==> src/rtl/adc_spi_responder.sv <==
// Slave-side loop-back model of an 8-channel 12-bit serial ADC, clocked entirely by clk_50.
// Define ADC_FRAME_ERR_EN to add the frame_err / err_count abort reporting ports.
module adc_spi_responder #(
  parameter int SYNC_STAGES = 2,
  parameter int FRAME_BITS  = 16
) (
  input  logic        clk_50,
  input  logic        rst,
  input  logic        adc_cs_n,
  input  logic        adc_sck,
  input  logic        din,
  input  logic [95:0] chan_data,
  output logic        dout,
  output logic        frame_done,
  output logic [2:0]  frame_addr,
  output logic [2:0]  next_addr
`ifdef ADC_FRAME_ERR_EN
  ,
  output logic        frame_err,
  output logic [7:0]  err_count
`endif
);

  localparam int DATA_W = 12;
  localparam int CNT_W  = $clog2(FRAME_BITS);
  localparam logic [CNT_W-1:0] LAST_BIT = CNT_W'(FRAME_BITS - 1);

  localparam logic [1:0] WAIT_HIGH = 2'd0;
  localparam logic [1:0] IDLE      = 2'd1;
  localparam logic [1:0] ACTIVE    = 2'd2;

  function automatic logic [DATA_W-1:0] chan_sel(input logic [95:0] d, input logic [2:0] a);
    return d[a*DATA_W +: DATA_W];
  endfunction

  function automatic logic [7:0] sat_inc(input logic [7:0] v);
    return (v == 8'hFF) ? v : v + 8'd1;
  endfunction

  logic [SYNC_STAGES-1:0] cs_sync_p0;
  logic [SYNC_STAGES-1:0] sck_sync_p0;
  logic [SYNC_STAGES-1:0] din_sync_p0;
  logic                   cs_prev_p1;
  logic                   sck_prev_p1;

  logic                   cs_s, sck_s, din_s;
  logic                   cs_fall, cs_rise, sck_fall, sck_rise;

  logic [1:0]             state;
  logic [CNT_W-1:0]       bit_cnt;
  logic [2:0]             addr_cap;
  logic                   reload_pend;
  logic [FRAME_BITS-1:0]  shift_reg;
  logic [FRAME_BITS-1:0]  load_word;

  // Stage p0: synchronizers; din is delayed identically so it stays aligned with sck
  always_ff @(posedge clk_50) begin
    if (rst) begin
      cs_sync_p0  <= '1;
      sck_sync_p0 <= '1;
    end else begin
      cs_sync_p0  <= {cs_sync_p0[SYNC_STAGES-2:0], adc_cs_n};
      sck_sync_p0 <= {sck_sync_p0[SYNC_STAGES-2:0], adc_sck};
    end
  end

  always_ff @(posedge clk_50) begin
    din_sync_p0 <= {din_sync_p0[SYNC_STAGES-2:0], din};
  end

  assign cs_s  = cs_sync_p0[SYNC_STAGES-1];
  assign sck_s = sck_sync_p0[SYNC_STAGES-1];
  assign din_s = din_sync_p0[SYNC_STAGES-1];

  // Stage p1: edge detection on synchronized copies
  always_ff @(posedge clk_50) begin
    if (rst) begin
      cs_prev_p1  <= 1'b1;
      sck_prev_p1 <= 1'b1;
    end else begin
      cs_prev_p1  <= cs_s;
      sck_prev_p1 <= sck_s;
    end
  end

  assign cs_fall  = cs_prev_p1 & ~cs_s;
  assign cs_rise  = ~cs_prev_p1 & cs_s;
  assign sck_fall = sck_prev_p1 & ~sck_s;
  assign sck_rise = ~sck_prev_p1 & sck_s;

  assign load_word = FRAME_BITS'(chan_sel(chan_data, next_addr));

  // Stage p2: frame control; a cs_n rise always takes priority over a same-cycle sck edge
  always_ff @(posedge clk_50) begin
    if (rst) begin
      state       <= WAIT_HIGH;
      bit_cnt     <= '0;
      addr_cap    <= 3'd0;
      reload_pend <= 1'b0;
      frame_done  <= 1'b0;
      frame_addr  <= 3'd0;
      next_addr   <= 3'd0;
    end else begin
      frame_done <= 1'b0;
      case (state)
        WAIT_HIGH: begin
          if (cs_s) state <= IDLE;
        end
        IDLE: begin
          if (cs_fall) begin
            state       <= ACTIVE;
            bit_cnt     <= '0;
            reload_pend <= 1'b0;
          end
        end
        ACTIVE: begin
          if (cs_rise) begin
            state       <= IDLE;
            bit_cnt     <= '0;
            reload_pend <= 1'b0;
          end else if (sck_rise) begin
            if (bit_cnt == CNT_W'(2)) addr_cap[2] <= din_s;
            if (bit_cnt == CNT_W'(3)) addr_cap[1] <= din_s;
            if (bit_cnt == CNT_W'(4)) addr_cap[0] <= din_s;
            if (bit_cnt == LAST_BIT) begin
              bit_cnt     <= '0;
              frame_done  <= 1'b1;
              frame_addr  <= next_addr;
              next_addr   <= addr_cap;
              reload_pend <= 1'b1;
            end else begin
              bit_cnt <= bit_cnt + CNT_W'(1);
            end
          end else if (sck_fall) begin
            reload_pend <= 1'b0;
          end
        end
        default: state <= WAIT_HIGH;
      endcase
    end
  end

  // After a completed frame the next sck fall starts the following frame instead of shifting
  always_ff @(posedge clk_50) begin
    if (state == IDLE && cs_fall) begin
      shift_reg <= load_word;
    end else if (state == ACTIVE && !cs_rise && sck_fall) begin
      shift_reg <= reload_pend ? load_word : {shift_reg[FRAME_BITS-2:0], 1'b0};
    end
  end

  assign dout = (state == ACTIVE) & shift_reg[FRAME_BITS-1];

`ifdef ADC_FRAME_ERR_EN
  always_ff @(posedge clk_50) begin
    if (rst) begin
      frame_err <= 1'b0;
      err_count <= 8'd0;
    end else begin
      frame_err <= 1'b0;
      if (state == ACTIVE && cs_rise && bit_cnt != '0) begin
        frame_err <= 1'b1;
        err_count <= sat_inc(err_count);
      end
    end
  end
`endif

endmodule

==> config.mk <==
export PLATFORM = asap7
export DESIGN_NAME = adc_spi_responder
export DESIGN_NICKNAME = d
export VERILOG_FILES = /design/src/rtl/adc_spi_responder.sv
export SDC_FILE = /design/constraint.sdc
export NUM_CORES = 1
export LEC_CHECK = 0
export BUFFER_PORTS_ARGS = -buffer_cell BUFx2_ASAP7_75t_R
export CAP_MARGIN = 20
export CORE_ASPECT_RATIO = 0.9
export CORE_MARGIN = 1
export CORE_UTILIZATION = 52
export CORNER = BC
export DETAILED_ROUTE_END_ITERATION = 10
export PLACE_DENSITY_LB_ADDON = 0.2
export REMOVE_ABC_BUFFERS = 1
export SLEW_MARGIN = 40
export SYNTH_ARGS = -nofsm -noshare
export SYNTH_HDL_FRONTEND = slang
export SYNTH_SLANG_ARGS = --single-unit
==> constraint.sdc <==
# times in ps, capacitances in fF
create_clock -name clk_50 -period 190 [get_ports clk_50]
set_input_delay 28.5 -clock clk_50 [delete_from_list [all_inputs] [get_ports clk_50]]
set_output_delay 28.5 -clock clk_50 [all_outputs]
set_load 5 [all_outputs]
### Word-level counts from Yosys, hierarchy flattened

Index checks and enable logic that the tools add are counted.

* register bits: 41
* bits of input ports: 101
* output and inout port bits: 8
* logic and storage cells: 77

* add/sub/neg operators: 1
* $mul: 1
* equal/unequal tests: 12
* shifts and indexed selects: 1
* multiplexer cells: 19
* bitwise operators: 12
* reductions and logical operators: 15

Operators by type and width (count)
* indexed part select 96 x 8 -> 12 bit: 1
* two-way mux 12 bit: 2
* AND reduction 4 bit: 5
* two-way mux 16 bit: 1
* two-way mux 4 bit: 4
* == test 4 x 2 -> 1 bit (second input constant): 2
* != test 4 bit (second input constant): 2
* case mux 4 bit (2 select lines): 1
* inverter 1 bit: 7
* two-way mux 1 bit: 6
* two-way mux 2 bit: 3
* != test 2 bit (second input constant): 3
* case mux 2 bit (3 select lines): 1
* AND reduction 3 bit: 2
* AND 1 bit: 5
* multiplier 3 x 2 -> 5 bit (second input constant): 1
* adder 4 x 1 -> 4 bit (second input constant): 1
* == test 4 x 3 -> 1 bit (second input constant): 1
* == test 4 bit (second input constant): 1
* nonzero test 2 bit: 2
* OR reduction 4 bit: 1
* logical AND 1 bit: 3
* != test 3 bit (second input constant): 1
* == test 2 x 1 -> 1 bit (second input constant): 1
* 4 further kinds: 4

### Depth between registers and ports, before layout

Gate-level depths: netlist of the first run.

* depth after elaboration: 7
* gate-level depth with buffers: 7
* depth with buffers taken out: 5

### Least setup slack after synthesis of the first run

Ideal clock, no wire load.

* path type: reg2reg
* start: register state[0]
* end: register shift_reg[0]
* library setup time: 14.5 ps
* arrival: 164.3 ps
* data required time: 175.5 ps
* slack: 11.2 ps
* cell stages (with the launch flop): 7
* buffers on the path: 1
* period minus slack after synthesis: 178.8 ps
* path through: DFFHQNx1 INVx1 AND4x1 BUFx3 NOR2x1 OR5x1 OAI21x1

* longest elaborated chain between the ends: 4
* elaborated cells between the ends (all ways): 7
* those cells by class: eq/ne: 2; mux: 1; reduce/logical: 4

RTL lines
* from (decl): RTL line 49 `logic [1:0] state;`
* from (signal assigned): RTL line 96 `state <= WAIT_HIGH;`
* from (signal assigned): RTL line 107 `if (cs_s) state <= IDLE;`
* from (signal assigned): RTL line 111 `state <= ACTIVE;`
* == test 2 bit: RTL line 147 `end else if (state == ACTIVE && !cs_rise && sck_fall) begin`
* logical AND 1 bit (2 in a row): RTL line 147
* nonzero test 2 bit (no source line)
* to (signal assigned): RTL line 146 `shift_reg <= load_word;`
* to (signal assigned): RTL line 148 `shift_reg <= reload_pend ? load_word : {shift_reg[FRAME_BITS-2:0], 1'b0};`
* to (decl): RTL line 53 `logic [FRAME_BITS-1:0] shift_reg;`

Parallel ways exist; a longest one is shown, timed or not.
A chain may end at the register's enable or synchronous reset.

### Worst setup path in the final report of the first run

* start: register next_addr[0]
* end: output port next_addr[0]

RTL lines
* from (decl): RTL line 16 `output logic [2:0] next_addr`
* from (signal assigned): RTL line 129 `next_addr <= addr_cap;`

No word-level cell between the ends.

==> results of run 1 <==
critical path, cell delays in order (launching register included):
cell      delay [ps]
DFFHQNx2          55
INVx4             16
BUFx6f            20
BUFx2             21
cells in the final DEF, fill, tap and decap left out, drive strengths merged:
master,instances
AND5,2
AO32,5
DFFHQN,41
OA222,7
AOI21,10
OA211,24
AO21,30
NOR3,2
AO221,1
OR5,1
AOI221,3
AND4,4
NOR2,9
NAND2,45
OR3,9
OA21,2
OAI21,8
AO22,2
OR2,12
AND2,29
OAI22,3
AO33,3
BUF,135
AOI211,10
AO222,4
AND3,7
INV,45
layout make-up:
type,instances,share of cell area
Multi-Input combinational cell,232,0.4857
Sequential cell,41,0.2329
Timing Repair Buffer,129,0.1949
Inverter,44,0.03943
Tap cell,60,0.03404
Clock buffer,6,0.01163
Clock inverter,1,0.001418
metrics by stage:
step | util | setup slack (ps) | hold slack, ps | std cells | setup TNS [ps]
6_report | 0.6831 | 6.718 | 5.763 | 513 | 0
5_1_grt | 0.6831 | 2.706 | 4.756 | 513 | 0
4_1_cts | 0.6789 | 1.234 | 5.225 | 512 | 0
3_5_place_dp | 0.6659 | 8.729 | 28.65 | 501 | 0
3_3_place_gp | 0.6659 | 11.55 | 28.61 | 501 | 0
2_1_floorplan | - | -176.7 | 19.30 | 317 | -1980
what timing repair did:
action                                 in CTS  in global routing
hold buffers                                4                  0
gates resized for setup                     1                  8
setup endpoints to repair                   1                  2
endpoints found under the hold margin       3                  0
gates cloned                                0                  1
cells by family after synthesis:
family,count (synthesis),share of synthesized area
AO/OA/AOI/OAI,112,0.3383
AND/OR/NAND/NOR,120,0.2687
flip-flops,41,0.2914
buffers and inverters,68,0.1016
final timing paths:
path / to / slack (ps) / depth (start not counted)
worst max register to register: shift_reg[10]$_DFFE_PP_ / 8 / 5
worst max-delay path: next_addr[0] / 7 / 3
worst min-delay path: bit_cnt[1]$_SDFFE_PP0P_ / 6 / 2
worst min register to register: din_sync_p0[1]$_DFF_P_ / 29 / 1
power by group:
group          leakage, nW  internal (mW)  switching, mW
combinational         27.0         0.0830         0.0530
clock                0.495         0.0742          0.104
sequential            6.50          0.361         0.0145
total                 34.0          0.518          0.171
metal layers:
layer | global-route usage | routed length [um] | vias up
M1 | - | - | 1423
M2 | 0.2005 | 332 | 1731
M3 | 0.1614 | 387 | 247
M4 | 0.04951 | 144 | 39
M5 | 0.03045 | 43 | 0
M6 | 0 | 0 | 0
M7 | 0 | 0 | -
==> impl_results.md, run 1 <==
- # clock sinks: slightly above 40
- Hold WC Path Type: in2reg
- DRT Pass-1 Iters: 4
- Fillers: approximately 410
- Routed vias/inst: 6.706
- Largest net degree at the start of global routing: 50
- Worst slew pin tran: approximately 63 ps
- Max Slew Vio Count: 0
- Layout cell share with drive strength beyond 1: 0.4967
- Setup crit start kind: flip-flop
- Design Area, Final: between 50 and 60 um^2
- CP max FO: 11
- GR Overflow Total: 0
- Max H-tree Level: 2
- Reg-to-reg startpoint: next_addr[0]$_SDFFE_PP0P_
- Seq/Total Area, Yosys: 0.2914
- Port Buf Inserts: about 110
- Critical Path RT: between 150 and 200 ps
- Residual DRC: 0
- CTS Buf Count: 5
- Sequential cell area: approximately 12 um^2
- Cell Rows: 30
- Io pins: ~110
- RSZ-0062 raised after global routing: false
- Final clock skew: roughly 3.9 ps
- Via count: 3440
- DR WL/cell: 1.768 um
- Synth top area share: 0.2914
- Total power: ~700 uW
- Crit path kind: reg2out
- Post-synthesis async set-or-reset flop share: 0
- Slew margin rel.: 0.8034
- Cell variety after synth: 33
- MaxCap Viol Count: 0
- Tmin final: ~180 ps
- Crit. Startpoint: next_addr[0]$_SDFFE_PP0P_
- Leakage: 34.02 nW
- Period utilisation layout: 0.9646
- First-pass GRT wire length: roughly 1400 um
- Most frequent cell after synthesis: NAND2x1
- Critical path arrival: 155 ps
- Clock transition at the registers of the reported paths: 28 ps
- Max Freq: approximately 5500 MHz
- CP Capture Type: output pin
- Largest register FFs: 16
- Initial DRC Count: between 80 and 90
- Final Hold Viols: 0
- Top cell type by total area after synthesis: DFFHQNx1
- Post-DP HPWL: 721.6 um
- Status: finished clean
- Die height: approximately 10 um
- Synthesis Warnings: 1
- Post-synthesis sequential element count: between 40 and 50
- Initial Utilization: 0.5453
- Post-route antenna net violation count: 0
- CTS tree: done
- Worst skew pair latency: 39 ps
- Power Density: roughly 13000 mW/mm^2
- Nets: between 500 and 600
- Vias in the first global route: between 3000 and 4000
- Die ar.: 118.5 um^2
- Area of the multi-input gates: around 25 um^2
- Hold_sp: rst
- Cells after Synth: approximately 340
- Cell Area, Placed: 50.10 um^2
- Area delta synth->final: 25.27%
- Root Driver: BUFx2
- Post-CTS setup repair buffer count: 0
- Area contributors post-synth: DFFHQNx1, NAND2x1, OA211x2
- Core area: approximately 75 um^2
- Worst IR drop on VDD: between 0.004 and 0.005 V
- Total GRT Usage: 0.08968
- Post-synthesis average cell area: ~0.12 um^2
- Main synth FF type: DFFHQNx1
- Die width: ~11 um
- Top cells by count, synth: NAND2x1, DFFHQNx1, INVx1
- Clock Path Buffers: 2
- Synth Cell Area: between 40 and 50 um^2
- Gp weighted congestion: 0.5484
- Setup violations, final: 0
- Post-Route WL: just over 900 um
- Ant diodes: 0
(Power assumes the default switching activity.)
==> inputs of run 2 (changes only) <==
- CORE_UTILIZATION: 52 -> 25
==> run 2 against run 1 <==
  * The flow now finishes with violations (negative setup slack)
  * Maximum frequency is 4.4% lower
  * First-iteration DRC count decreased by 4.5%
  * Global-route usage decreased by 3.6 points
  * Setup slack got worse by 8.4 ps
  * Final area grew 1.8%
  * Die area up 85%
  * Non-clock buffer count increased by 3
  * Register-to-register slack worse by 10 ps
  * Hold slack improved by 3.2 ps
  * Largest cell class unchanged
  * Highest routed layer unchanged
==> impl_results.md, run 2 (synthesized netlist as in run 1, its figures left out) <==
- Clock transition at the registers of the reported paths: 17 ps (-11 ps)
- Die height: 14.15 um (+36%)
- Design Area, Final: 52.34 um^2 (+1.8%)
- Status: complete, but fails checks
- Cells along the critical path: BUFx10 > AND2x2 > AO21x1 > OAI22x1 > OR5x1 > OAI21x1
- Crit path kind: reg2reg
- DRT Pass-1 Iters: 4 (unchanged)
- Worst IR drop on VDD: 0.003106 V (-30%)
- Hold WS: 8.953 ps (+3.190 ps)
- Leakage: 34.04 nW (about the same)
- Nets: 557 (+0.54%)
- Worst slew pin tran: 89.13 ps (+26.22 ps)
- First-pass GRT wire length: 1513 um (+7.1%)
- Clock Path Buffers: 2 (unchanged)
- Post-Route WL: 969 um (+6.8%)
- Core area: 159.7 um^2 (+110%)
- Failing checks: negative setup slack
- Die width: 15.50 um (+36%)
- CTS tree: done
- Hold depth: 3 (+1)
- Setup crit start kind: flip-flop
- Final Hold Viols: 0 (unchanged)
- Post-Layout Cell Count: 544 (+6.0%)
- Cell Rows: 44 (+47%)
- CP top delay family: simple AND/OR/NAND/NOR gates
- Die ar.: 219.4 um^2 (+85%)
- Port Buf Inserts: 108 (unchanged)
- Most common cell after layout, fill and taps aside: BUFx2
- Slowest-stage cell, CP: DFFHQNx1
- MaxCap Viol Count: 0 (unchanged)
- DR WL/cell: 1.781 um (+0.75%)
- Cell Area, Placed: 51.15 um^2 (+2.1%)
- Final clock skew: 2.563 ps (-1.348 ps)
- Crit. path cell count: 6 (+3)
- GR Overflow Total: 0 (unchanged)
- CP max stage delay: 45 ps (-10 ps)
- Buf/Inv on CP: 1 (-2)
- # clock sinks: 41 (unchanged)
- Total GRT Usage: 0.05334 (-0.03634)
- CP Capture Type: flip-flop
- Most frequent cells in the layout: BUFx2, NAND2x1, DFFHQNx1, INVx1, AO21x1
- Area delta synth->final: 27.58%
- Residual DRC: 0 (unchanged)
- Via count: 3354 (-2.5%)
- Routed vias/inst: 6.165 (-8.1%)
- Ant diodes: 0 (unchanged)
- Critical path arrival: 225 ps (+70 ps)
- Total power: 701.9 uW (+1.8%)
- Initial Utilization: 0.2568 (-0.2885)
- Gp weighted congestion: 0.5350 (-2.4%)
- Sequential share of power: 0.537 (-0.008)
- Max Freq: 5216 MHz (-4.4%)
- Post-DP HPWL: 792.2 um (+9.8%)
- Placed instance count: 533 (+6.4%)
- Post-layout util: 0.3277 (-0.3555)
- Switching part of the total: 0.2460 (-0.002286)
- Worst reg-to-reg path cell count: 6 (+1)
- Internal: 529.2 uW (+2.2%)
- Setup violations, final: 1 (+1)
- Hold WC Path Type: in2reg
- Vias in the first global route: 3327 (+0.91%)
- Io pins: 109 (unchanged)
- CP max FO: 49 (+38)
- Largest register FFs: 16 (unchanged)
- Tmin final: 191.7 ps (+8.421 ps)
- Psw: 172.7 uW (+0.91%)
- Max H-tree Level: 2 (unchanged)
- Critical Path RT: 223 ps (+62 ps)
- Root Driver: BUFx4
- Fillers: 813 (+100%)
- Worst skew pair latency: 42 ps (+3 ps)
- Fin worst setup slack: -1.703 ps (-8.421 ps)
- Comb pwr share: 0.196 (about the same)
- Largest net degree at the start of global routing: 50 (unchanged)
- Clock network power share: 0.267 (+0.009)
- Post-route antenna net violation count: 0 (unchanged)
- Period utilisation layout: 1.009 (+0.04432)
- CTS Buf Count: 5 (unchanged)
- RSZ-0062 raised after global routing: true
- Power Density: 13410 mW/mm^2 (about the same)
- Initial DRC Count: 85 (-4.5%)
- Slew margin rel.: 0.7215 (-0.08193)
- Max Slew Vio Count: 0 (unchanged)
- Layout cell share with drive strength beyond 1: 0.4978 (+0.001118)
run 2: worst min-delay path, cell delays in order:
cell and delay, ps:
BUFx2 10, BUFx2 12, BUFx2 12
run 2: area by class of cell:
| cell class | instances | area [um^2] | share of cell area |
|---|---|---|---|
| Tap cell | 88 | 2.566 | 0.04903 |
| Timing Repair Buffer | 132 | 10.09 | 0.1928 |
| Clock buffer | 7 | 0.6998 | 0.01337 |
| Sequential cell | 41 | 11.96 | 0.2284 |
| Inverter | 44 | 2.012 | 0.03844 |
| Multi-Input combinational cell | 232 | 25.02 | 0.4780 |
run 2: routing by layer:
metal  routed length, um  GRT usage  vias to the layer above
M1                     -          -                     1429
M2                   442     0.1321                     1713
M3                   391    0.08884                      153
M4                    86    0.02524                       59
M5                    49    0.01546                        0
M6                     0          0                        0
M7                     0          0                        -
run 2: final timing paths:
path	from	to	slack [ps]
max	next_addr[0]$_SDFFE_PP0P_	shift_reg[0]$_DFFE_PP_	-2
min	din	din_sync_p0[0]$_DFF_P_	9
max reg2reg	next_addr[0]$_SDFFE_PP0P_	shift_reg[0]$_DFFE_PP_	-2
min reg2reg	din_sync_p0[0]$_DFF_P_	din_sync_p0[1]$_DFF_P_	29
run 2: stage by stage:
step	setup TNS (ps)	setup WS (ps)
floorplan	-1980	-176.7
global placement	0	3.269
detailed placement	0	0.8916
CTS	0	2.137
global route	-2.466	-1.548
finish	-1.703	-1.703
run 2: power groups by stage:
stage	clock network (mW)	logic (mW)	registers [mW]
final	0.188	0.137	0.377
after global placement	0	0.136	0.389
after global routing	0.204	0.145	0.378
after CTS	0.193	0.138	0.377
after floorplan	0	0.0748	0.386
after detailed placement	0	0.136	0.389
run 2: timing repair:
action                                 in CTS  in global routing
setup endpoints to repair                   1                  3
setup buffers                               0                  0
endpoints found under the hold margin       3                  0
hold buffers                                4                  0
gates resized for setup                     1                  5
==> inputs of run 3 (changes only) <==
- MAX_ROUTING_LAYER: not set -> M5
==> run 3 against run 2 <==
  * The flow now finishes without violations
  * Final area grew 1.1%
  * Maximum frequency rose by 2.4%
  * Register-to-register slack gained 5 ps
  * Critical path depth did not move
  * First-iteration DRC count is 20% higher
  * Clock skew fell by 0.59 ps
  * Clock-buffer cell count is 1 higher
  * Sequential share of layout area down 0.22 points
  * Die area is the same
  * Non-clock buffer count rose by 3
  * Critical endpoint is now shift_reg[5]$_DFFE_PP_
==> impl_results.md, run 3 (synthesized netlist as in run 1, its figures left out) <==
- Setup crit start kind: flip-flop
- Initial DRC Count: 102 (+20%)
- Ant diodes: 0 (unchanged)
- Tmin final: 187.2 ps (-4.537 ps)
- Final clock skew: 1.970 ps (-0.5930 ps)
- Max H-tree Level: 2 (unchanged)
- Via count: 3410 (+1.7%)
- CP max FO: 41 (-16%)
- Io pins: 109 (unchanged)
- DR WL/cell: 1.776 um (-0.32%)
- Critical path arrival: 223 ps (-3 ps)
- Crit path kind: reg2reg
- GR Overflow Total: 0 (unchanged)
- Max Freq: 5343 MHz (+2.4%)
- Slew margin rel.: 0.7745 (+0.05305)
- CP Capture Type: flip-flop
- Power Density: 14440 mW/mm^2 (+7.7%)
- Nets: 560 (+0.54%)
- Post-CTS setup repair buffer count: 0 (unchanged)
- Clock Path Buffers: 2 (unchanged)
- CTS Buf Count: 5 (unchanged)
- Reg-to-reg setup timing slack: 3 ps (+5 ps)
- Final Hold Viols: 0 (unchanged)
- # clock sinks: 41 (unchanged)
- Leakage: 34.72 nW (+2.0%)
- Vias in the first global route: 3419 (+2.8%)
- DRT Pass-1 Iters: 3 (-1)
- Total power: 764.0 uW (+8.8%)
- Fin worst setup slack: 2.834 ps (+4.537 ps)
- Initial Utilization: 0.2568 (unchanged)
- Place WS: -0.3230 ps (-1.215 ps)
- Setup violations, final: 0 (-1)
- Highest routed layer: M5
- Residual DRC: 0 (unchanged)
- Hold WC Path Type: in2reg
- Critical Path RT: 225 ps (+2 ps)
- WL M2: 467 um (+5.7%)
- Die width: 15.50 um (unchanged)
- Post-DP HPWL: 809.1 um (+2.1%)
- Worst IR drop on VDD: 0.003264 V (+5.1%)
- End of the critical path: shift_reg[5]$_DFFE_PP_
- MaxCap Viol Count: 0 (unchanged)
- Die ar.: 219.4 um^2 (unchanged)
- Cell Rows: 44 (unchanged)
- Crit. Startpoint: next_addr[0]$_SDFFE_PP0P_
- Post-route antenna net violation count: 0 (unchanged)
- Die height: 14.15 um (unchanged)
- Largest net degree at the start of global routing: 42 (-16%)
- Routed vias/inst: 6.223 (+0.93%)
- Gp weighted congestion: 0.5603 (+4.7%)
- Largest register FFs: 16 (unchanged)
- Post-Route WL: 973 um (+0.41%)
- CTS tree: done
- Reg-to-reg startpoint: next_addr[0]$_SDFFE_PP0P_
- First-pass GRT wire length: 1541 um (+1.9%)
- Routed wl M3: 378 um (-3.3%)
- Clock transition at the registers of the reported paths: 18 ps (about the same)
- Root Driver: BUFx4
- Most frequent cells in the layout: BUFx2, NAND2x1, DFFHQNx1, INVx1, AO21x1
- Max Slew Vio Count: 0 (unchanged)
- R2R Path End: shift_reg[5]$_DFFE_PP_
- Total GRT Usage: 0.06948 (+0.01614)
- Status: finished clean
- Layout cell share with drive strength beyond 1: 0.5043 (+0.006541)
- Worst skew pair latency: 42 ps (about the same)
- Period utilisation layout: 0.9851 (-0.02388)
- Worst slew pin tran: 72.15 ps (-16.98 ps)
- Worst reg-to-reg path cell count: 6 (unchanged)
- Port Buf Inserts: 108 (unchanged)
- Area delta synth->final: 28.96%
- DR WL M4: 59 um (-31%)
- Most common cell after layout, fill and taps aside: BUFx2
- Core area: 159.7 um^2 (unchanged)
- RSZ-0062 raised after global routing: true
## run 3: cell types whose count changed in the layout (fill, tap and decap cells not counted), sizes merged
cell,previous run,this run
BUF,139,143
## run 3: repair_timing
action | CTS | global route
hold endpoints to repair | 3 | 0
pin swaps | 0 | 1
setup endpoints to repair | 2 | 5
hold buffers | 4 | 0
gates resized for setup | 2 | 3
## run 3: worst min path at each step
stage                                 startpoint                endpoint  slack, ps  cells after the start
after floorplan                              din  din_sync_p0[0]$_DFF_P_         19                      0
after global placement    din_sync_p0[0]$_DFF_P_  din_sync_p0[1]$_DFF_P_         29                      1
after detailed placement  din_sync_p0[0]$_DFF_P_  din_sync_p0[1]$_DFF_P_         29                      1
after CTS                                    din  din_sync_p0[0]$_DFF_P_          7                      3
after global routing                         din  din_sync_p0[0]$_DFF_P_          5                      3
final                                        din  din_sync_p0[0]$_DFF_P_          8                      3
## run 3: cell type report
type | instances | area (um^2)
clock buffers | 8 | 1.050
fillers | 784 | 106.8
inverters | 44 | 2.012
multi-input cells | 232 | 24.96
flip-flops and latches | 41 | 11.97
well taps | 88 | 2.566
repair buffers | 135 | 10.35
## run 3: worst max-delay path, cell delays in order (launching register included)
cell and delay, ps:
DFFHQNx1 46, BUFx10 23, BUFx3 28, NAND2x1 8, OA211x2 27, AOI211x1 11
AO21x1 15
## run 3: stage by stage
stage / std cells / utilization / setup TNS, ps / hold WS, ps / area (um^2)
floorplan: 317 / - / -1980 / 19.30 / 38.84
global placement: 536 / 0.3218 / 0 / 29.14 / 51.41
detailed placement: 536 / 0.3218 / -0.3230 / 29.37 / 51.41
CTS: 548 / 0.3307 / 0 / 6.576 / 52.82
global route: 548 / 0.3312 / -0.9197 / 5.462 / 52.91
finish: 548 / 0.3312 / 0 / 7.700 / 52.91
## run 3: power by group
part	switching, mW	internal, mW
sequential	0.0145	0.362
clock	0.109	0.140
combinational	0.0534	0.0852
## run 3: layer usage
layer  track usage  up-vias
M1               -     1436
M2          0.1361     1752
M3         0.08926      164
M4         0.01813       58
M5         0.01889        0
M6               -        0
M7               -        -
